<file path="src/rtl/operand_hazard_unit_pkg.sv">
// Shared pipeline defines: opcodes, forwarding-select encoding and the
// bit layout of one hazard-tracking stage entry.
package operand_hazard_unit_pkg;

    typedef enum logic [5:0] {
        OP_RTYPE = 6'h00,
        OP_J     = 6'h02,
        OP_BEQ   = 6'h04,
        OP_ADDI  = 6'h08,
        OP_LW    = 6'h23,
        OP_SW    = 6'h2b
    } opcode_e;

    localparam int unsigned FWD_W = 2;

    typedef enum logic [FWD_W-1:0] {
        FWD_RF  = 2'd0,
        FWD_EX  = 2'd1,
        FWD_MEM = 2'd2,
        FWD_WB  = 2'd3
    } fwd_sel_e;

    // Entry layout, LSB first: valid, wen, is_load, then dst address.
    localparam int unsigned ENT_VALID = 0;
    localparam int unsigned ENT_WEN   = 1;
    localparam int unsigned ENT_LOAD  = 2;
    localparam int unsigned ENT_DST   = 3;

    function automatic int unsigned ent_width(input int unsigned reg_aw);
        return reg_aw + ENT_DST;
    endfunction

endpackage

</file>
<file path="src/rtl/operand_hazard_unit_if.sv">
// Decode-side bus of the hazard unit: instruction operands in, stall and
// forwarding selects out.
interface operand_hazard_unit_if
    import operand_hazard_unit_pkg::*;
#(
    parameter int unsigned REG_AW = 5,
    parameter int unsigned NSRC   = 2,
    parameter int unsigned CNT_W  = 16
);
    logic                     d_valid;
    logic [NSRC*REG_AW-1:0]   d_src;
    logic [NSRC-1:0]          d_src_used;
    logic [REG_AW-1:0]        d_dst;
    logic                     d_wen;
    logic                     d_is_load;
    logic                     flush;
    logic                     stall;
    logic [NSRC*FWD_W-1:0]    fwd_sel;
    logic [CNT_W-1:0]         stall_cnt;

    modport master (
        output d_valid, d_src, d_src_used, d_dst, d_wen, d_is_load, flush,
        input  stall, fwd_sel, stall_cnt
    );

    modport slave (
        input  d_valid, d_src, d_src_used, d_dst, d_wen, d_is_load, flush,
        output stall, fwd_sel, stall_cnt
    );
endinterface

</file>
<file path="src/rtl/operand_hazard_unit_stage_reg.sv">
// One downstream stage entry register; a bubble or reset clears it to an
// all-zero (invalid) entry.
module hazard_stage_reg #(
    parameter int unsigned W = 8
) (
    input  logic         clk,
    input  logic         rst,
    input  logic         bubble,
    input  logic [W-1:0] d,
    output logic [W-1:0] q
);
    always_ff @(posedge clk) begin
        if (rst || bubble) begin
            q <= '0;
        end else begin
            q <= d;
        end
    end
endmodule

</file>
<file path="src/rtl/operand_hazard_unit.sv">
// Operand hazard unit: tracks in-flight destinations, selects forwarding
// sources per operand and stalls decode for one cycle on load-use.
module operand_hazard_unit
    import operand_hazard_unit_pkg::*;
#(
    parameter int unsigned REG_AW = 5,
    parameter int unsigned DEPTH  = 3,
    parameter int unsigned NSRC   = 2,
    parameter int unsigned CNT_W  = 16
) (
    input  logic                 clk,
    input  logic                 rst,
    operand_hazard_unit_if.slave bus
);
    localparam int unsigned EW = ent_width(REG_AW);

    logic [EW-1:0]               ent   [DEPTH];
    logic [EW-1:0]               ent_d [DEPTH];
    logic [EW-1:0]               dec_ent;
    logic [NSRC-1:0][DEPTH-1:0]  match;
    logic [REG_AW-1:0]           src;
    logic                        stall_raw;
    logic                        stall_int;
    logic                        take;
    fwd_sel_e                    sel;
    logic [NSRC*FWD_W-1:0]       fwd;
    logic [CNT_W-1:0]            cnt;

    always_comb begin
        dec_ent                     = '0;
        dec_ent[ENT_VALID]          = bus.d_valid;
        dec_ent[ENT_WEN]            = bus.d_wen;
        dec_ent[ENT_LOAD]           = bus.d_is_load;
        dec_ent[ENT_DST +: REG_AW]  = bus.d_dst;
    end

    assign take = bus.d_valid & ~stall_int & ~bus.flush;

    for (genvar k = 0; k < DEPTH; k++) begin : g_stage
        if (k == 0) begin : g_head
            assign ent_d[k] = dec_ent;
        end else begin : g_tail
            assign ent_d[k] = ent[k-1];
        end

        hazard_stage_reg #(.W(EW)) u_stage (
            .clk    (clk),
            .rst    (rst),
            .bubble ((k == 0) ? ~take : 1'b0),
            .d      (ent_d[k]),
            .q      (ent[k])
        );
    end

    // Register 0 is hardwired zero, so it never produces a dependency.
    always_comb begin
        match = '0;
        src   = '0;
        for (int unsigned i = 0; i < NSRC; i++) begin
            src = bus.d_src[i*REG_AW +: REG_AW];
            for (int unsigned k = 0; k < DEPTH; k++) begin
                match[i][k] = bus.d_valid & bus.d_src_used[i]
                            & ent[k][ENT_VALID] & ent[k][ENT_WEN]
                            & (ent[k][ENT_DST +: REG_AW] == src)
                            & (src != '0);
            end
        end
    end

    always_comb begin
        stall_raw = 1'b0;
        for (int unsigned i = 0; i < NSRC; i++) begin
            stall_raw = stall_raw | (match[i][0] & ent[0][ENT_LOAD]);
        end
    end

    assign stall_int = stall_raw & ~bus.flush & ~rst;

    // Scan oldest to youngest so the youngest matching stage wins.
    always_comb begin
        fwd = '0;
        sel = FWD_RF;
        for (int unsigned i = 0; i < NSRC; i++) begin
            sel = FWD_RF;
            for (int unsigned k = DEPTH; k > 0; k--) begin
                if (match[i][k-1]) begin
                    sel = fwd_sel_e'(FWD_W'(k));
                end
            end
            if (!stall_int && !rst) begin
                fwd[i*FWD_W +: FWD_W] = sel;
            end
        end
    end

    always_ff @(posedge clk) begin
        if (rst) begin
            cnt <= '0;
        end else if (stall_int && (cnt != '1)) begin
            cnt <= cnt + CNT_W'(1);
        end
    end

    assign bus.stall     = stall_int;
    assign bus.fwd_sel   = fwd;
    assign bus.stall_cnt = cnt;

endmodule

</file>
<file path="src/flat_wrapper.sv">
// flat-port wrapper written by rule: the top's interface ports become plain ports
module operand_hazard_unit_flat import operand_hazard_unit_pkg::*;
#(
    parameter int unsigned REG_AW = 5,
    parameter int unsigned DEPTH  = 3,
    parameter int unsigned NSRC   = 2,
    parameter int unsigned CNT_W  = 16
)
  (clk, rst, bus_d_valid, bus_d_src, bus_d_src_used, bus_d_dst, bus_d_wen, bus_d_is_load, bus_flush, bus_stall, bus_fwd_sel, bus_stall_cnt);
  operand_hazard_unit_if #(.REG_AW(REG_AW), .NSRC(NSRC), .CNT_W(CNT_W)) bus_i ();
  input  logic clk;
  input  logic rst;
  input wire logic [$bits(bus_i.d_valid)-1:0] bus_d_valid;
  input wire logic [$bits(bus_i.d_src)-1:0] bus_d_src;
  input wire logic [$bits(bus_i.d_src_used)-1:0] bus_d_src_used;
  input wire logic [$bits(bus_i.d_dst)-1:0] bus_d_dst;
  input wire logic [$bits(bus_i.d_wen)-1:0] bus_d_wen;
  input wire logic [$bits(bus_i.d_is_load)-1:0] bus_d_is_load;
  input wire logic [$bits(bus_i.flush)-1:0] bus_flush;
  output wire logic [$bits(bus_i.stall)-1:0] bus_stall;
  output wire logic [$bits(bus_i.fwd_sel)-1:0] bus_fwd_sel;
  output wire logic [$bits(bus_i.stall_cnt)-1:0] bus_stall_cnt;
  assign bus_i.d_valid = bus_d_valid;
  assign bus_i.d_src = bus_d_src;
  assign bus_i.d_src_used = bus_d_src_used;
  assign bus_i.d_dst = bus_d_dst;
  assign bus_i.d_wen = bus_d_wen;
  assign bus_i.d_is_load = bus_d_is_load;
  assign bus_i.flush = bus_flush;
  assign bus_stall = bus_i.stall;
  assign bus_fwd_sel = bus_i.fwd_sel;
  assign bus_stall_cnt = bus_i.stall_cnt;
  operand_hazard_unit #(.REG_AW(REG_AW), .DEPTH(DEPTH), .NSRC(NSRC), .CNT_W(CNT_W)) u_core (.clk(clk), .rst(rst), .bus(bus_i));
endmodule
</file>
<file path="config.mk">
export PLATFORM = ihp-sg13g2
export DESIGN_NAME = operand_hazard_unit_flat
export DESIGN_NICKNAME = d
export VERILOG_FILES = /design/src/rtl/operand_hazard_unit_pkg.sv /design/src/rtl/operand_hazard_unit_if.sv /design/src/rtl/operand_hazard_unit_stage_reg.sv /design/src/rtl/operand_hazard_unit.sv /design/src/flat_wrapper.sv
export SDC_FILE = /design/constraint.sdc
export NUM_CORES = 1
export LEC_CHECK = 0
export BUFFER_PORTS_ARGS = -buffer_cell sg13g2_buf_2
export CAP_MARGIN = 10
export CORE_MARGIN = 35
export CORE_UTILIZATION = 45
export DETAILED_ROUTE_END_ITERATION = 10
export PLACE_DENSITY = 0.78
export SLEW_MARGIN = 20
export SYNTH_ARGS = -nofsm -noshare
export SYNTH_HDL_FRONTEND = slang
export SYNTH_SLANG_ARGS = --single-unit
</file>
<file path="constraint.sdc">
create_clock -name clk -period 1.91 [get_ports clk]
set_input_delay 0.191 -clock clk [delete_from_list [all_inputs] [get_ports clk]]
set_output_delay 0.191 -clock clk [all_outputs]
set_load 0.005 [all_outputs]
</file>
<file path="ihp-sg13g2_excerpts/config.mk">
# Excerpt of ihp-sg13g2/config.mk
# The design's config.mk overrides what is set with ?=.
export DONT_USE_CELLS += \
sg13g2_lgcp_1 \
sg13g2_sighold \
sg13g2_slgcp_1 \
sg13g2_dfrbp_2
export IO_PLACER_V ?= Metal2
export IO_PLACER_H ?= Metal3
export MIN_ROUTING_LAYER    ?= Metal2
export MAX_ROUTING_LAYER    ?= Metal5
</file>
<file path="ihp-sg13g2_excerpts/tech.lef">
# Excerpt of ihp-sg13g2/lef/sg13g2_tech.lef
LAYER Metal2
  TYPE ROUTING ;
  DIRECTION VERTICAL ;
  PITCH 0.48 ;
  WIDTH 0.20 ;
END Metal2
LAYER Metal3
  TYPE ROUTING ;
  DIRECTION HORIZONTAL ;
  PITCH 0.42 ;
  WIDTH 0.20 ;
END Metal3
LAYER Metal4
  TYPE ROUTING ;
  DIRECTION VERTICAL ;
  PITCH 0.48 ;
  WIDTH 0.20 ;
END Metal4
LAYER Metal5
  TYPE ROUTING ;
  DIRECTION HORIZONTAL ;
  PITCH 0.42 ;
  WIDTH 0.20 ;
END Metal5
# Excerpt of ihp-sg13g2/lef/sg13g2_stdcell.lef
SITE CoreSite
  CLASS CORE ;
  SIZE 0.48 BY 3.78 ;
END CoreSite
</file>
<file path="ihp-sg13g2_excerpts/setRC.tcl">
# Excerpt of ihp-sg13g2/setRC.tcl
# Resistance in kohm and capacitance in pF, per um of wire. Final timing uses extracted values instead.
set_layer_rc -layer Metal2 -resistance 2.53519E-03 -capacitance 1.69121E-04
set_layer_rc -layer Metal3 -resistance 1.54329E-03 -capacitance 1.82832E-04
set_layer_rc -layer Metal4 -resistance 6.31424E-04 -capacitance 1.66454E-04
set_layer_rc -layer Metal5 -resistance 6.84051E-04 -capacitance 8.57431E-05
set_wire_rc -signal -resistance 2.07259E-03 -capacitance 1.73072E-04
set_wire_rc -clock -resistance 2.48603E-03 -capacitance 1.44812E-04
</file>
<file path="ihp-sg13g2_excerpts/cells.lib">
/* Parts of the Liberty data used for synthesis and timing (excerpt, values as in the source). It
   holds, for a selection of cell families, the type with the most total area after synthesis of run
   1. Some cells of the worst setup path after synthesis of run 1 are included. Some of that path's
   arcs have their delay table, with only the index points near the path's slews and loads. Of an
   arc's conditions, only those that set its delay on the path are kept. Further tables are
   examples, with their first few index points only. Other cells, attributes and tables are omitted.
   */
/* ihp-sg13g2/lib/sg13g2_stdcell_typ_1p20V_25C.lib */
library (sg13g2_stdcell_typ_1p20V_25C) {
  delay_model : table_lookup;
  capacitive_load_unit (1,pf);
  leakage_power_unit : "1pW";
  time_unit : "1ns";
  voltage_unit : "1V";
  input_threshold_pct_fall : 50;
  input_threshold_pct_rise : 50;
  nom_temperature : 25;
  nom_voltage : 1.2;
  output_threshold_pct_fall : 50;
  output_threshold_pct_rise : 50;
  slew_lower_threshold_pct_fall : 20;
  slew_lower_threshold_pct_rise : 20;
  slew_upper_threshold_pct_fall : 80;
  slew_upper_threshold_pct_rise : 80;
  operating_conditions (sg13g2_stdcell_typ_1p20V_25C) {
    process : 1;
    temperature : 25;
    voltage : 1.2;
  }
  power_lut_template (POWER_7x7ds1) {
    variable_1 : input_transition_time;
    variable_2 : total_output_net_capacitance;
  }
  lu_table_template (TIMING_DELAY_7x7ds1) {
    variable_1 : input_net_transition;
    variable_2 : total_output_net_capacitance;
  }
  power_lut_template (passive_POWER_7x1ds1) {
    variable_1 : input_transition_time;
  }
  cell (sg13g2_a22oi_1) {
    area : 10.8486;
    pin (Y) {
      direction : "output";
      function : "!((A1*A2)+(B1*B2))";
      timing () {
        related_pin : "B1";
        timing_sense : negative_unate;
        timing_type : combinational;
        when : "(A1 * !A2)";
        cell_fall (TIMING_DELAY_7x7ds1) {
          index_1 ("0.0186, 0.0966, 0.174");
          index_2 ("0.001, 0.0234");
          values ( \
            "0.0392895, 0.132523", \
            "0.0650739, 0.169775", \
            "0.0807496, 0.201356" \
          );
        }
      }
    }
    pin (A1) {
      direction : "input";
      capacitance : 0.00310361;
      rise_capacitance : 0.00308057;
      fall_capacitance : 0.00312665;
    }
    pin (A2) {
      direction : "input";
      capacitance : 0.00309569;
      rise_capacitance : 0.00314706;
      fall_capacitance : 0.00304433;
    }
    pin (B1) {
      direction : "input";
      capacitance : 0.00303787;
      rise_capacitance : 0.00317505;
      fall_capacitance : 0.0029007;
    }
    pin (B2) {
      direction : "input";
      capacitance : 0.00301539;
      rise_capacitance : 0.00307879;
      fall_capacitance : 0.002952;
    }
  }
  cell (sg13g2_buf_4) {
    area : 14.5152;
    pin (X) {
      direction : "output";
      function : "A";
      timing () {
        related_pin : "A";
        timing_sense : positive_unate;
        timing_type : combinational;
        cell_fall (TIMING_DELAY_7x7ds1) {
          index_1 ("0.0966, 0.174");
          index_2 ("0.001, 0.0936");
          values ( \
            "0.0998451, 0.165055", \
            "0.124525, 0.191821" \
          );
        }
      }
    }
    pin (A) {
      direction : "input";
      capacitance : 0.00370215;
      rise_capacitance : 0.0038592;
      fall_capacitance : 0.00354511;
    }
  }
  cell (sg13g2_dfrbpq_1) {
    area : 48.9888;
    cell_leakage_power : 510.516;
    pin (Q) {
      direction : "output";
      function : "IQ";
      timing () {
        related_pin : "CLK";
        timing_sense : non_unate;
        timing_type : rising_edge;
        cell_fall (TIMING_DELAY_7x7ds1) {
          index_1 ("0.0186, 0.0966");
          index_2 ("0.001, 0.0234");
          values ( \
            "0.154285, 0.209118", \
            "0.191894, 0.246853" \
          );
        }
      }
    }
    pin (CLK) {
      direction : "input";
      capacitance : 0.00276968;
      rise_capacitance : 0.00296935;
      fall_capacitance : 0.00253673;
      internal_power () {
        rise_power (passive_POWER_7x1ds1) {
          index_1 ("0.0186, 0.0966");
          values ( \
            "0.0110468, 0.0106605" \
          );
        }
      }
    }
    pin (D) {
      direction : "input";
      capacitance : 0.00141962;
      rise_capacitance : 0.00140953;
      fall_capacitance : 0.00142972;
    }
    pin (RESET_B) {
      direction : "input";
      capacitance : 0.00508666;
      rise_capacitance : 0.00509659;
      fall_capacitance : 0.00507838;
    }
    ff (IQ,IQN) {
      clear : "RESET_B'";
      clocked_on : "CLK";
      next_state : "D";
    }
  }
  cell (sg13g2_mux2_1) {
    area : 18.144;
    cell_leakage_power : 246.339;
    pin (X) {
      direction : "output";
      function : "(!S*A0)+(S*A1)";
      timing () {
        related_pin : "S";
        timing_sense : negative_unate;
        timing_type : combinational;
        when : "(A0 * !A1)";
        cell_fall (TIMING_DELAY_7x7ds1) {
          index_1 ("0.0186, 0.0966, 0.174, 0.3294");
          index_2 ("0.001, 0.0234");
          values ( \
            "0.138607, 0.204684", \
            "0.171992, 0.237997", \
            "0.193266, 0.259153", \
            "0.223782, 0.289763" \
          );
        }
      }
    }
    pin (A0) {
      direction : "input";
      capacitance : 0.00278055;
      rise_capacitance : 0.00282301;
      fall_capacitance : 0.00273808;
    }
    pin (A1) {
      direction : "input";
      capacitance : 0.00288461;
      rise_capacitance : 0.0029269;
      fall_capacitance : 0.00284232;
    }
    pin (S) {
      direction : "input";
      capacitance : 0.00505031;
      rise_capacitance : 0.00509659;
      fall_capacitance : 0.00500403;
    }
  }
  cell (sg13g2_nor2b_1) {
    area : 9.072;
    cell_leakage_power : 130.258;
    pin (Y) {
      direction : "output";
      function : "!(A+!B_N)";
    }
    pin (A) {
      direction : "input";
      capacitance : 0.00292348;
      rise_capacitance : 0.00299738;
      fall_capacitance : 0.00284958;
    }
    pin (B_N) {
      direction : "input";
      capacitance : 0.00226593;
      rise_capacitance : 0.00229613;
      fall_capacitance : 0.00223574;
    }
  }
  cell (sg13g2_nor4_1) {
    area : 10.8864;
    pin (Y) {
      direction : "output";
      function : "!(A+B+C+D)";
      timing () {
        related_pin : "A";
        timing_sense : negative_unate;
        timing_type : combinational;
        cell_rise (TIMING_DELAY_7x7ds1) {
          index_1 ("0.0186, 0.0966, 0.174");
          index_2 ("0.001, 0.0234");
          values ( \
            "0.11587, 0.382602", \
            "0.141161, 0.408673", \
            "0.158012, 0.427982" \
          );
        }
      }
    }
    pin (A) {
      direction : "input";
      capacitance : 0.00298675;
      rise_capacitance : 0.0029524;
      fall_capacitance : 0.00302109;
    }
    pin (B) {
      direction : "input";
      capacitance : 0.003003;
      rise_capacitance : 0.00299387;
      fall_capacitance : 0.00301212;
    }
    pin (C) {
      direction : "input";
      capacitance : 0.00297233;
      rise_capacitance : 0.00298617;
      fall_capacitance : 0.00295848;
    }
    pin (D) {
      direction : "input";
      capacitance : 0.00283259;
      rise_capacitance : 0.00292446;
      fall_capacitance : 0.00274073;
    }
  }
  cell (sg13g2_nor4_2) {
    area : 21.7728;
    pin (Y) {
      direction : "output";
      function : "!(A+B+C+D)";
      timing () {
        related_pin : "A";
        timing_sense : negative_unate;
        timing_type : combinational;
        cell_rise (TIMING_DELAY_7x7ds1) {
          index_1 ("0.0186, 0.0966");
          index_2 ("0.001, 0.0468");
          values ( \
            "0.111204, 0.386114", \
            "0.13666, 0.41212" \
          );
        }
      }
    }
    pin (A) {
      direction : "input";
      capacitance : 0.00575888;
      rise_capacitance : 0.00569235;
      fall_capacitance : 0.0058254;
    }
    pin (B) {
      direction : "input";
      capacitance : 0.00571716;
      rise_capacitance : 0.00569981;
      fall_capacitance : 0.0057345;
    }
    pin (C) {
      direction : "input";
      capacitance : 0.00567206;
      rise_capacitance : 0.00570015;
      fall_capacitance : 0.00564397;
    }
    pin (D) {
      direction : "input";
      capacitance : 0.00553397;
      rise_capacitance : 0.00571868;
      fall_capacitance : 0.00534926;
    }
  }
  cell (sg13g2_xnor2_1) {
    area : 14.5152;
    cell_leakage_power : 194.767;
    pin (Y) {
      direction : "output";
      function : "!(A^B)";
      internal_power () {
        related_pin : "B";
        rise_power (POWER_7x7ds1) {
          index_1 ("0.0186, 0.0966, 0.174");
          index_2 ("0.001, 0.0234, 0.039");
          values ( \
            "0.00795466, 0.0079216, 0.00774113", \
            "0.00761747, 0.00777512, 0.00773681", \
            "0.00762305, 0.00778906, 0.00773407" \
          );
        }
      }
    }
    pin (A) {
      direction : "input";
      capacitance : 0.00562179;
      rise_capacitance : 0.00565498;
      fall_capacitance : 0.0055886;
    }
    pin (B) {
      direction : "input";
      capacitance : 0.00508831;
      rise_capacitance : 0.00510961;
      fall_capacitance : 0.00506701;
    }
  }
  cell (sg13g2_xor2_1) {
    area : 14.5152;
    pin (X) {
      direction : "output";
      function : "(A^B)";
      timing () {
        related_pin : "A";
        timing_sense : positive_unate;
        timing_type : combinational;
        when : "!B";
        cell_fall (TIMING_DELAY_7x7ds1) {
          index_1 ("0.0186, 0.0966");
          index_2 ("0.001, 0.0234");
          values ( \
            "0.0876569, 0.14919", \
            "0.116582, 0.179129" \
          );
        }
      }
    }
    pin (A) {
      direction : "input";
      capacitance : 0.00574527;
      rise_capacitance : 0.00581365;
      fall_capacitance : 0.00567688;
    }
    pin (B) {
      direction : "input";
      capacitance : 0.00513561;
      rise_capacitance : 0.00521677;
      fall_capacitance : 0.00505445;
    }
  }
}
</file>
* The excerpt's cells in the synthesized netlist of run 1
** Cells by type
- dfrbpq_1 :: count 38, area 1861.6 um^2
- xnor2_1 :: count 16, area 232.2 um^2
- nor2b_1 :: count 24, area 217.7 um^2
- xor2_1 :: count 14, area 203.2 um^2
- mux2_1 :: count 10, area 181.4 um^2
- nor4_1 :: count 16, area 174.2 um^2
- nor4_2 :: count 4, area 87.1 um^2
- buf_4 :: count 1, area 14.5 um^2
- a22oi_1 :: count 1, area 10.8 um^2
- types not in the excerpt (20) :: count 120, area 1030.6 um^2
- total :: count 244, area 4013.4 um^2

* Slew, load and delay along the worst setup path after synthesis of run 1
Ideal clock, no wire load.
** Start of the path
- Kind :: register to register
- Clock arrival at the launching flip-flop :: 0.0000 ns
** Arcs
- dfrbpq_1 :: timing arc CLK -> Q, edge in and out rise -> fall, slew at the input 0.0000 ns, output load 0.0181 pF, arc delay 0.1871 ns
- xor2_1 :: timing arc A -> X, edge in and out fall -> fall, slew at the input 0.0634 ns, output load 0.0084 pF, arc delay 0.1248 ns
- nor4_2 :: timing arc A -> Y, edge in and out fall -> rise, slew at the input 0.0740 ns, output load 0.0032 pF, arc delay 0.1424 ns
- a22oi_1 :: timing arc B1 -> Y, edge in and out rise -> fall, slew at the input 0.0941 ns, output load 0.0117 pF, arc delay 0.1142 ns
- buf_4 :: timing arc A -> X, edge in and out fall -> fall, slew at the input 0.1042 ns, output load 0.0295 pF, arc delay 0.1224 ns
- nor4_1 :: timing arc A -> Y, edge in and out fall -> rise, slew at the input 0.0396 ns, output load 0.0051 pF, arc delay 0.1715 ns
- mux2_1 :: timing arc S -> X, edge in and out rise -> fall, slew at the input 0.1494 ns, output load 0.0014 pF, arc delay 0.1878 ns
** At the end point
- Arrival :: 1.0502 ns
- Data required time :: 1.7882 ns
- Path slack :: 0.7380 ns

==> flow_metrics.py, run 1 <==
metrics = {
    "run_status": {
        "result_of_the_run": "finished clean",
    },
    "clock_tree": {
        "cts.path.max_buffers": 2,
        "path_clk_slew_ns": 0.04,
        "clock_tree.htree_level_count": 3,
        "ctsRootBufferMaster": "buf_4",
        "post-cts-setup-buffer-count": 0,
        "hold_buffers": 0,
        "ctsResizeCount": 0,
        "cts_tree": "built",
        "cts.sinks": 38,
        "cts-buffers-inserted": 9,
        "insertion_delay_ns": 0.22,
    },
    "final_layout": {
        "n_antenna_cell": 0,
        "mostFrequentLayoutCell": "buf_2",
        "final_area_um2": 4810,
        "mostFrequentLayoutCells": "43 x buf_2, 38 x dfrbpq_1, 38 x tiehi",
        "layout.nets": 359,
        "stdcell_count": 336,
        "drive_gt1_share_pct": 17.0,
        "syn2layout_area_growth_pct": 19.9,
        "finish.utilization_pct": 56.4,
    },
    "timing": {
        "final_max_slew_viol_count": 0,
        "fin_crit_sh_pct": 87.2,
        "fin_ws_ns": 0.244,
        "fanout_violations": 0,
        "finalSetupViolations": 0,
        "final.hold.worst_slack_ns": 0.112,
        "tns_ns": 0,
        "grt_setup_unrepaired": "false",
        "timing.final.crit_period_ns": 1.67,
        "fin_worst_skew_ns": 0.00435,
        "tightest_slew_ns": 0.398,
        "timing.slew.headroom_pct": 84.1,
        "fmax_ghz": 0.600,
        "hold_violations": 0,
    },
    "synth": {
        "yosys.area.top_type_share_pct": 46.4,
        "synth_seq_area_share_pct": 46.4,
        "syn_inst": 244,
        "ys_top_cells_by_area": "dfrbpq_1 46%, xnor2_1 5.8%, nor2b_1 5.4%",
        "post-synth-top-area-cell": "dfrbpq_1",
        "synth.avg_cell_area_um2": 16.4,
        "synthesis.yosys.warnings": 1,
        "count_of_unique_library_cells_instantiated_by_yosys": 29,
        "synth-seq-cells": 38,
        "post_synthesis_instance_area_um2": 4010,
    },
    "job": {
        "timing.max_cap.violations": 0,
    },
    "routing": {
        "detailroute.via_count": 1819,
        "drt_pre_antenna_iters": 4,
        "metal3_wirelength_mm": 3.50,
        "drcViolationCount": 0,
        "drt_iter0_drc": 118,
        "wl_mm": 7.91,
        "wl_per_cell_um": 23.5,
        "route.antenna.remaining_nets": 0,
        "viasPerCell": 5.41,
        "metal4RoutedLength_um": 99,
        "route.layer.metal2.wl_mm": 4.30,
    },
    "power_and_ir_drop": {
        "cellPowerDensity_nw_per_um2": 318,
        "internal_power_mw": 1.30,
        "seqPwrFrac_pct": 71.2,
        "worst_ir_drop_vdd_v": 0.00253,
        "comb_power_share_pct": 5.7,
        "p_clk_share_pct": 23.0,
        "leakagePower_nw": 243,
        "power_switching_mw": 0.233,
        "p_total_mw": 1.53,
        "swShare_pct": 15.2,
    },
    "floorplanning": {
        "floorplan.rows": 24,
        "tap_cells": 0,
        "design.die.area_um2": 27000,
        "die_width_um": 164,
        "die-height_um": 164,
        "core-area_um2": 8530,
        "io_pins": 44,
        "initial_core_util_pct": 47.0,
    },
    "critical_path": {
        "crit_path_kind": "flop to output pin",
        "crit_fanout": 7,
        "cp-start-kind": "flop",
        "critical_path_required_ns": 1.72,
        "crit_path_end_kind": "output pin",
        "arrival_ns": 1.47,
    },
    "global_routing": {
        "antenna_violations_before_repair": 0,
        "grt_start_max_net_pins": 9,
        "first_global_vias": 1849,
        "grt_pass1_wl_mm": 12.0,
        "global_route.usage.total_pct": 4.06,
        "overflow": 0,
    },
    "placed_design": {
        "placement.setup.worst_slack_ns": 0.362,
        "standard_cell_area_after_detailed_placement_um2": 4670,
        "io_buffer_count": 43,
        "globalplace.congestion": 0.511,
        "dp_hpwl_mm": 6.66,
        "placed_cells": 325,
    },
    "min_path": {
        "worstHoldPathType": "input pin to flop",
    },
}
-- final timing paths --
check | to | startpoint | slack (ns) | depth (start not counted)
setup / recovery | bus_fwd_sel[3] | u_core.g_stage[0].u_stage.q[5]$_SDFF_PP0_ | 0.24 | 6
setup reg to reg | u_core.bus.stall_cnt[11]$_SDFFE_PP0P_ | u_core.g_stage[0].u_stage.q[5]$_SDFF_PP0_ | 0.46 | 6
hold / removal | u_core.g_stage[0].u_stage.q[7]$_SDFF_PP0_ | bus_d_dst[4] | 0.11 | 3
hold reg to reg | u_core.g_stage[2].u_stage.q[0]$_SDFF_PP0_ | u_core.g_stage[1].u_stage.q[0]$_SDFF_PP0_ | 0.27 | 1
-- power groups by stage --
stage	Sequential (mW)	Clock, mW	Combinational (mW)
6_report	1.09	0.353	0.0876
2_1_floorplan	1.10	0	0.0519
5_1_grt	1.09	0.386	0.0971
4_1_cts	1.09	0.363	0.0858
3_5_place_dp	1.10	0	0.0855
3_3_place_gp	1.10	0	0.0835
-- kinds of logic (layout without fill, tap and decap cells) --
kind of cell,after synthesis,after routing,synth area share [%]
other,1,38,0.181
AO/OA/AOI/OAI,20,20,5.15
XOR/XNOR,30,30,10.9
buffers and inverters,26,81,4.11
flip-flops,38,38,46.4
AND/OR/NAND/NOR,119,119,28.8
multiplexers,10,10,4.52
-- worst max-delay path: stages, from the launching register on --
cell and delay [ns]:
dfrbpq_1 0.25, xor2_1 0.17, nor4_2 0.07, a22oi_1 0.27
o21ai_1 0.20, nor3_1 0.17, buf_2 0.12
-- flip-flops by register name, indices dropped and copies added (netlist names) --
signal / cells
u_core.bus.stall_cnt: 16
u_core.g_stage.u_stage.q: 22
-- cell type report --
cell class / instances / area, µm²
clock buffer: 9 / 131
clock inverter: 2 / 10.9
fill: 508 / 3720
inverter: 18 / 98.0
multi-input combinational: 179 / 1980
sequential: 38 / 1860
tie: 38 / 276
timing repair buffer: 52 / 455
-- metal layers --
layer	part of all wire, %	global-route usage (%)	vias up
Metal5	0	0	-
Metal4	1.3	0	0
Metal3	44	6.52	27
Metal2	54	10.1	776
Metal1	-	-	1016
-- synth_stat cells, drive strengths merged --
master  count
a21o        2
tiehi       1
inv        18
or3         4
nand3       3
nor4       20
nor3        4
dfrbpq     38
or4         5
xnor2      16
a221oi      3
buf         8
a21oi       6
nor2b      24
and2        2
a22oi       1
nor2       25
nand2b      2
nand4      11
nand2      16
xor2       14
or2         2
o21ai       8
mux2       10
and4        1
No activity file was read; power rests on OpenSTA's default activity.
==> run 2: changes to the inputs <==
--- a/config.mk
+++ b/config.mk
@@ -8,9 +8,9 @@
 export BUFFER_PORTS_ARGS = -buffer_cell sg13g2_buf_2
 export CAP_MARGIN = 10
 export CORE_MARGIN = 35
-export CORE_UTILIZATION = 45
+export CORE_UTILIZATION = 46
 export DETAILED_ROUTE_END_ITERATION = 10
-export PLACE_DENSITY = 0.78
+export PLACE_DENSITY = 0.8
 export SLEW_MARGIN = 20
 export SYNTH_ARGS = -nofsm -noshare
 export SYNTH_HDL_FRONTEND = slang
==> constraint.sdc (replaced) <==
create_clock -name clk -period 1.91 [get_ports clk]
set_input_delay 0.191 -clock clk [delete_from_list [all_inputs] [get_ports clk]]
set_output_delay 0.191 -clock clk [all_outputs]
set_load 0.05 [all_outputs]
==> flow_metrics.py, run 2 (same netlist as run 1, synthesis figures left out) <==
metrics = {
    "run_status": {
        "result_of_the_run": "finished clean",
    },
    "power_and_ir_drop": {
        "p_clk_share_pct": 23.2,
        "p_total_mw": 1.54,
        "internal_power_mw": 1.30,
        "cellPowerDensity_nw_per_um2": 319,
        "leakagePower_nw": 223,
        "seqPwrFrac_pct": 70.9,
        "swShare_pct": 15.6,
        "worst_ir_drop_vdd_v": 0.00427,
        "power_switching_mw": 0.239,
        "comb_power_share_pct": 5.9,
    },
    "final_layout": {
        "mostFrequentLayoutCell": "buf_2",
        "final_area_um2": 4820,
        "largest_register_ffs": 22,
        "syn2layout_area_growth_pct": 20.1,
        "mostFrequentLayoutCells": "43 x buf_2, 38 x dfrbpq_1, 38 x tiehi",
        "layout.nets": 360,
        "n_antenna_cell": 0,
        "finish.utilization_pct": 59.5,
        "registers.top_by_ff_count": "u_core.g_stage.u_stage.q",
        "drive_gt1_share_pct": 16.9,
    },
    "placed_design": {
        "standard_cell_area_after_detailed_placement_um2": 4680,
        "globalplace.congestion": 0.505,
        "io_buffer_count": 43,
        "dp_hpwl_mm": 6.83,
    },
    "clock_tree": {
        "insertion_delay_ns": 0.22,
        "cts.path.max_buffers": 2,
        "ctsRootBufferMaster": "buf_4",
        "ctsResizeCount": 0,
        "hold_buffers": 0,
        "path_clk_slew_ns": 0.04,
        "cts_tree": "built",
        "clock_tree.htree_level_count": 3,
        "cts.sinks": 38,
        "post-cts-setup-buffer-count": 0,
        "cts-buffers-inserted": 9,
    },
    "global_routing": {
        "antenna_violations_before_repair": 0,
        "overflow": 0,
        "first_global_vias": 1927,
        "global_route.usage.total_pct": 4.26,
        "grt_pass1_wl_mm": 12.6,
        "grt_start_max_net_pins": 9,
    },
    "routing": {
        "metal3_wirelength_mm": 3.57,
        "route.antenna.remaining_nets": 0,
        "drcViolationCount": 0,
        "drt_pre_antenna_iters": 4,
        "wl_mm": 8.30,
        "metal4RoutedLength_um": 178,
        "route.layer.metal2.wl_mm": 4.55,
        "wl_per_cell_um": 24.6,
        "drt_iter0_drc": 156,
        "viasPerCell": 5.62,
        "detailroute.via_count": 1895,
    },
    "floorplanning": {
        "io_pins": 44,
        "initial_core_util_pct": 49.6,
        "die_width_um": 163,
        "core-area_um2": 8100,
        "die-height_um": 163,
        "tap_cells": 0,
        "floorplan.rows": 23,
        "design.die.area_um2": 26700,
    },
    "job": {
        "timing.max_cap.violations": 0,
    },
    "timing": {
        "timing.slew.headroom_pct": 85.2,
        "fin_worst_skew_ns": 0.00529,
        "tns_ns": 0,
        "hold_violations": 0,
        "final_max_slew_viol_count": 0,
        "fin_crit_sh_pct": 92.1,
        "tightest_slew_ns": 0.371,
        "finalSetupViolations": 0,
        "timing.final.crit_period_ns": 1.76,
        "grt_setup_unrepaired": "false",
        "fmax_ghz": 0.569,
        "fanout_violations": 0,
    },
    "min_path": {
        "worstHoldPathCells": 3,
        "hold_end": "u_core.g_stage[0].u_stage.q[2]$_SDFF_PP0_",
        "min_from": "bus_d_is_load",
        "worstHoldPathType": "input pin to flop",
    },
    "critical_path": {
        "crit_fanout": 8,
        "rr_worst_depth": 6,
        "crit_path_end_kind": "output pin",
        "crit_path_kind": "flop to output pin",
        "cp-start-kind": "flop",
        "r2r_slack_ns": 0.35,
        "rr_startpoint": "u_core.g_stage[0].u_stage.q[5]$_SDFF_PP0_",
        "critical_path_required_ns": 1.72,
        "arrival_ns": 1.57,
        "timing.rr.end": "u_core.bus.stall_cnt[2]$_SDFFE_PP0P_",
    },
}
-- run 2: power by group through the flow --
stage | Clock [mW] | Combinational, mW | Sequential [mW]
5_1_grt | 0.395 | 0.0986 | 1.09
2_1_floorplan | 0 | 0.0519 | 1.10
4_1_cts | 0.364 | 0.0877 | 1.09
3_5_place_dp | 0 | 0.0875 | 1.10
6_report | 0.357 | 0.0899 | 1.09
3_3_place_gp | 0 | 0.0850 | 1.10
-- run 2: critical path, cell delays in order (launching register included) --
cell	delay (ns)
dfrbpq_1	0.25
xor2_1	0.19
nor4_2	0.08
a22oi_1	0.28
o21ai_1	0.19
nor3_1	0.16
buf_2	0.19
-- run 2: routing by layer --
layer   up-vias  track usage, %  share of wire [%]
Metal1     1017               -                  -
Metal2      838            10.9                 55
Metal3       40            6.57                 43
Metal4        0               0                2.1
Metal5        -               0                  0
-- run 2: final cells by class --
type	instances	area, µm²
multi-input cells	179	1980
flip-flops and latches	38	1860
clock inverters	2	10.9
fillers	446	3280
clock buffers	9	131
repair buffers	53	463
tie cells	38	276
inverters	18	98.0
-- run 2: worst max-delay path by stage --
stage,end,cells past startpoint,start
2_1_floorplan,bus_fwd_sel[1],6,bus_d_src[8]
3_3_place_gp,bus_fwd_sel[1],7,bus_d_src[4]
3_5_place_dp,bus_fwd_sel[1],7,bus_d_src[4]
4_1_cts,bus_fwd_sel[1],6,u_core.g_stage[0].u_stage.q[5]$_SDFF_PP0_
5_1_grt,bus_fwd_sel[1],6,u_core.g_stage[0].u_stage.q[5]$_SDFF_PP0_
6_report,bus_fwd_sel[1],6,u_core.g_stage[0].u_stage.q[5]$_SDFF_PP0_
-- run 2: through the flow --
step | setup slack (ns) | hold WS, ns | std cells
floorplan | 0.343 | 0.257 | 281
detailed placement | 0.289 | 0.263 | 326
finish | 0.152 | 0.108 | 337
global route | 0.00799 | 0.0850 | 337
global placement | 0.333 | 0.261 | 326
CTS | 0.161 | 0.0983 | 337
==> run 3: changes to the inputs <==
--- a/config.mk
+++ b/config.mk
@@ -10,8 +10,9 @@
 export CORE_MARGIN = 35
 export CORE_UTILIZATION = 46
 export DETAILED_ROUTE_END_ITERATION = 10
-export PLACE_DENSITY = 0.8
+export PLACE_DENSITY = 0.79
 export SLEW_MARGIN = 20
 export SYNTH_ARGS = -nofsm -noshare
 export SYNTH_HDL_FRONTEND = slang
+export SYNTH_HIERARCHICAL = 1
 export SYNTH_SLANG_ARGS = --single-unit
==> flow_metrics.py, run 3 <==
metrics = {
    "timing": {
        "timing.slew.headroom_pct": 87.5,
        "fin_crit_sh_pct": 90.4,
        "fmax_ghz": 0.579,
        "fin_ws_ns": 0.183,
        "finalSetupViolations": 0,
        "final_max_slew_viol_count": 0,
        "fin_worst_skew_ns": 0.00775,
        "hold_violations": 0,
        "tns_ns": 0,
        "fanout_violations": 0,
        "tightest_slew_ns": 0.313,
        "timing.final.crit_period_ns": 1.73,
        "grt_setup_unrepaired": "false",
    },
    "routing": {
        "detailroute.via_count": 1901,
        "drt_pre_antenna_iters": 4,
        "viasPerCell": 5.74,
        "route.antenna.remaining_nets": 0,
        "drcViolationCount": 0,
        "wl_per_cell_um": 24.5,
        "drt_iter0_drc": 186,
        "wl_mm": 8.10,
    },
    "global_routing": {
        "global_route.usage.total_pct": 4.24,
        "first_global_vias": 1852,
        "grt_start_max_net_pins": 9,
        "antenna_violations_before_repair": 0,
        "overflow": 0,
        "grt_pass1_wl_mm": 12.2,
    },
    "power_and_ir_drop": {
        "leakagePower_nw": 222,
        "internal_power_mw": 1.29,
        "comb_power_share_pct": 5.3,
        "worst_ir_drop_vdd_v": 0.00260,
        "swShare_pct": 15.0,
        "power_switching_mw": 0.227,
        "seqPwrFrac_pct": 71.5,
        "p_clk_share_pct": 23.1,
        "cellPowerDensity_nw_per_um2": 316,
    },
    "clock_tree": {
        "ctsRootBufferMaster": "buf_4",
        "cts.path.max_buffers": 2,
        "cts_tree": "built",
        "ctsResizeCount": 0,
        "hold_buffers": 0,
        "insertion_delay_ns": 0.23,
        "path_clk_slew_ns": 0.04,
        "cts.sinks": 38,
        "post-cts-setup-buffer-count": 0,
        "cts-buffers-inserted": 9,
        "clock_tree.htree_level_count": 3,
    },
    "min_path": {
        "worstHoldPathType": "input pin to flop",
        "min_from": "bus_d_is_load",
    },
    "floorplanning": {
        "die-height_um": 163,
        "floorplan.rows": 23,
        "tap_cells": 0,
        "die_width_um": 163,
        "io_pins": 44,
        "design.die.area_um2": 26700,
        "initial_core_util_pct": 49.5,
        "core-area_um2": 8100,
    },
    "placed_design": {
        "dp_hpwl_mm": 6.75,
        "placement.setup.worst_slack_ns": 0.320,
        "globalplace.congestion": 0.495,
        "placed_cells": 320,
        "standard_cell_area_after_detailed_placement_um2": 4660,
        "io_buffer_count": 43,
    },
    "synth": {
        "post_synthesis_instance_area_um2": 4010,
        "syn_inst": 239,
        "synth.avg_cell_area_um2": 16.8,
        "synthesis.yosys.warnings": 7,
    },
    "critical_path": {
        "worstPathCellList": "xor2_1 -> nor4_1 -> a22oi_1 -> o21ai_1 -> a21oi_1 -> buf_2",
        "timing.critical_path.from": "u_core/g_stage[0].u_stage/q[7]$_SDFF_PP0_",
        "crit_fanout": 5,
        "r2r_slack_ns": 0.38,
        "max_stage_delay_ns": 0.26,
        "timing.critical_path.max_delay_family": "compound AO/OA/AOI/OAI gates",
        "crit_path_kind": "flop to output pin",
        "path_buf_inv": 1,
        "rr_startpoint": "u_core/g_stage[0].u_stage/q[7]$_SDFF_PP0_",
        "crit_path_end_kind": "output pin",
        "cp-start-kind": "flop",
        "timing.rr.end": "u_core/bus.stall_cnt[13]$_SDFFE_PP0P_",
        "critical_path_required_ns": 1.72,
        "rr_worst_depth": 8,
        "arrival_ns": 1.54,
        "crit_cells": 6,
        "crit_path_end": "bus_fwd_sel[2]",
        "critPathSlowestCell": "nor4_1",
    },
    "job": {
        "timing.max_cap.violations": 0,
    },
    "final_layout": {
        "mostFrequentLayoutCell": "buf_2",
        "drive_gt1_share_pct": 18.1,
        "stdcell_count": 331,
        "largest_register_ffs": 22,
        "registers.top_by_ff_count": "u_core/g_stage.u_stage/q",
        "syn2layout_area_growth_pct": 19.9,
        "finish.utilization_pct": 59.3,
        "n_antenna_cell": 0,
        "mostFrequentLayoutCells": "43 x buf_2, 38 x dfrbpq_1, 38 x tiehi",
        "final_area_um2": 4800,
        "layout.nets": 354,
    },
    "run_status": {
        "result_of_the_run": "finished clean",
    },
}
[run 3: worst min-delay path by stage]
stage | cells past startpoint | slack (ns) | to
CTS | 2 | 0.1 | u_core/g_stage[0].u_stage/q[2]$_SDFF_PP0_
finish | 2 | 0.11 | u_core/g_stage[0].u_stage/q[2]$_SDFF_PP0_
global placement | 1 | 0.26 | u_core/g_stage[2].u_stage/q[0]$_SDFF_PP0_
detailed placement | 1 | 0.26 | u_core/g_stage[2].u_stage/q[0]$_SDFF_PP0_
global route | 2 | 0.09 | u_core/g_stage[0].u_stage/q[2]$_SDFF_PP0_
floorplan | 1 | 0.25 | u_core/g_stage[2].u_stage/q[0]$_SDFF_PP0_
[run 3: layout make-up]
class                           count  area, µm²
Sequential cell                    38       1860
Fill cell                         461       3290
Tie cell                           40        290
Timing Repair Buffer               53        463
Inverter                            5       27.2
Clock inverter                      2       10.9
Multi-Input combinational cell    184       2020
Clock buffer                        9        131
[run 3: power groups by stage]
stage	clock [mW]	sequential [mW]	combinational [mW]
final	0.351	1.09	0.0809
after global routing	0.398	1.08	0.0889
after CTS	0.368	1.08	0.0789
after detailed placement	0	1.10	0.0786
after global placement	0	1.10	0.0764
after floorplan	0	1.10	0.0450
[run 3: layer usage]
metal	share of wire [%]	global-route usage, %	wire [µm]	up-vias
Metal1	-	-	-	1008
Metal2	52	10.5	4210	818
Metal3	44	6.73	3560	75
Metal4	4.0	0.134	328	0
Metal5	0	0	0	-
[run 3: worst reg2reg max path: stages (launching register included)]
cell	delay, ns
dfrbpq_1	0.21
xor2_1	0.11
nor4_1	0.26
a22oi_1	0.23
buf_1	0.19
buf_1	0.16
buf_1	0.10
o21ai_1	0.09
a21oi_1	0.07
[run 3: per-stage QoR]
step	hold slack [ns]	power (mW)
5_1_grt	0.0862	1.57
3_3_place_gp	0.259	1.17
4_1_cts	0.0980	1.53
3_5_place_dp	0.260	1.18
6_report	0.111	1.52
2_1_floorplan	0.255	1.14
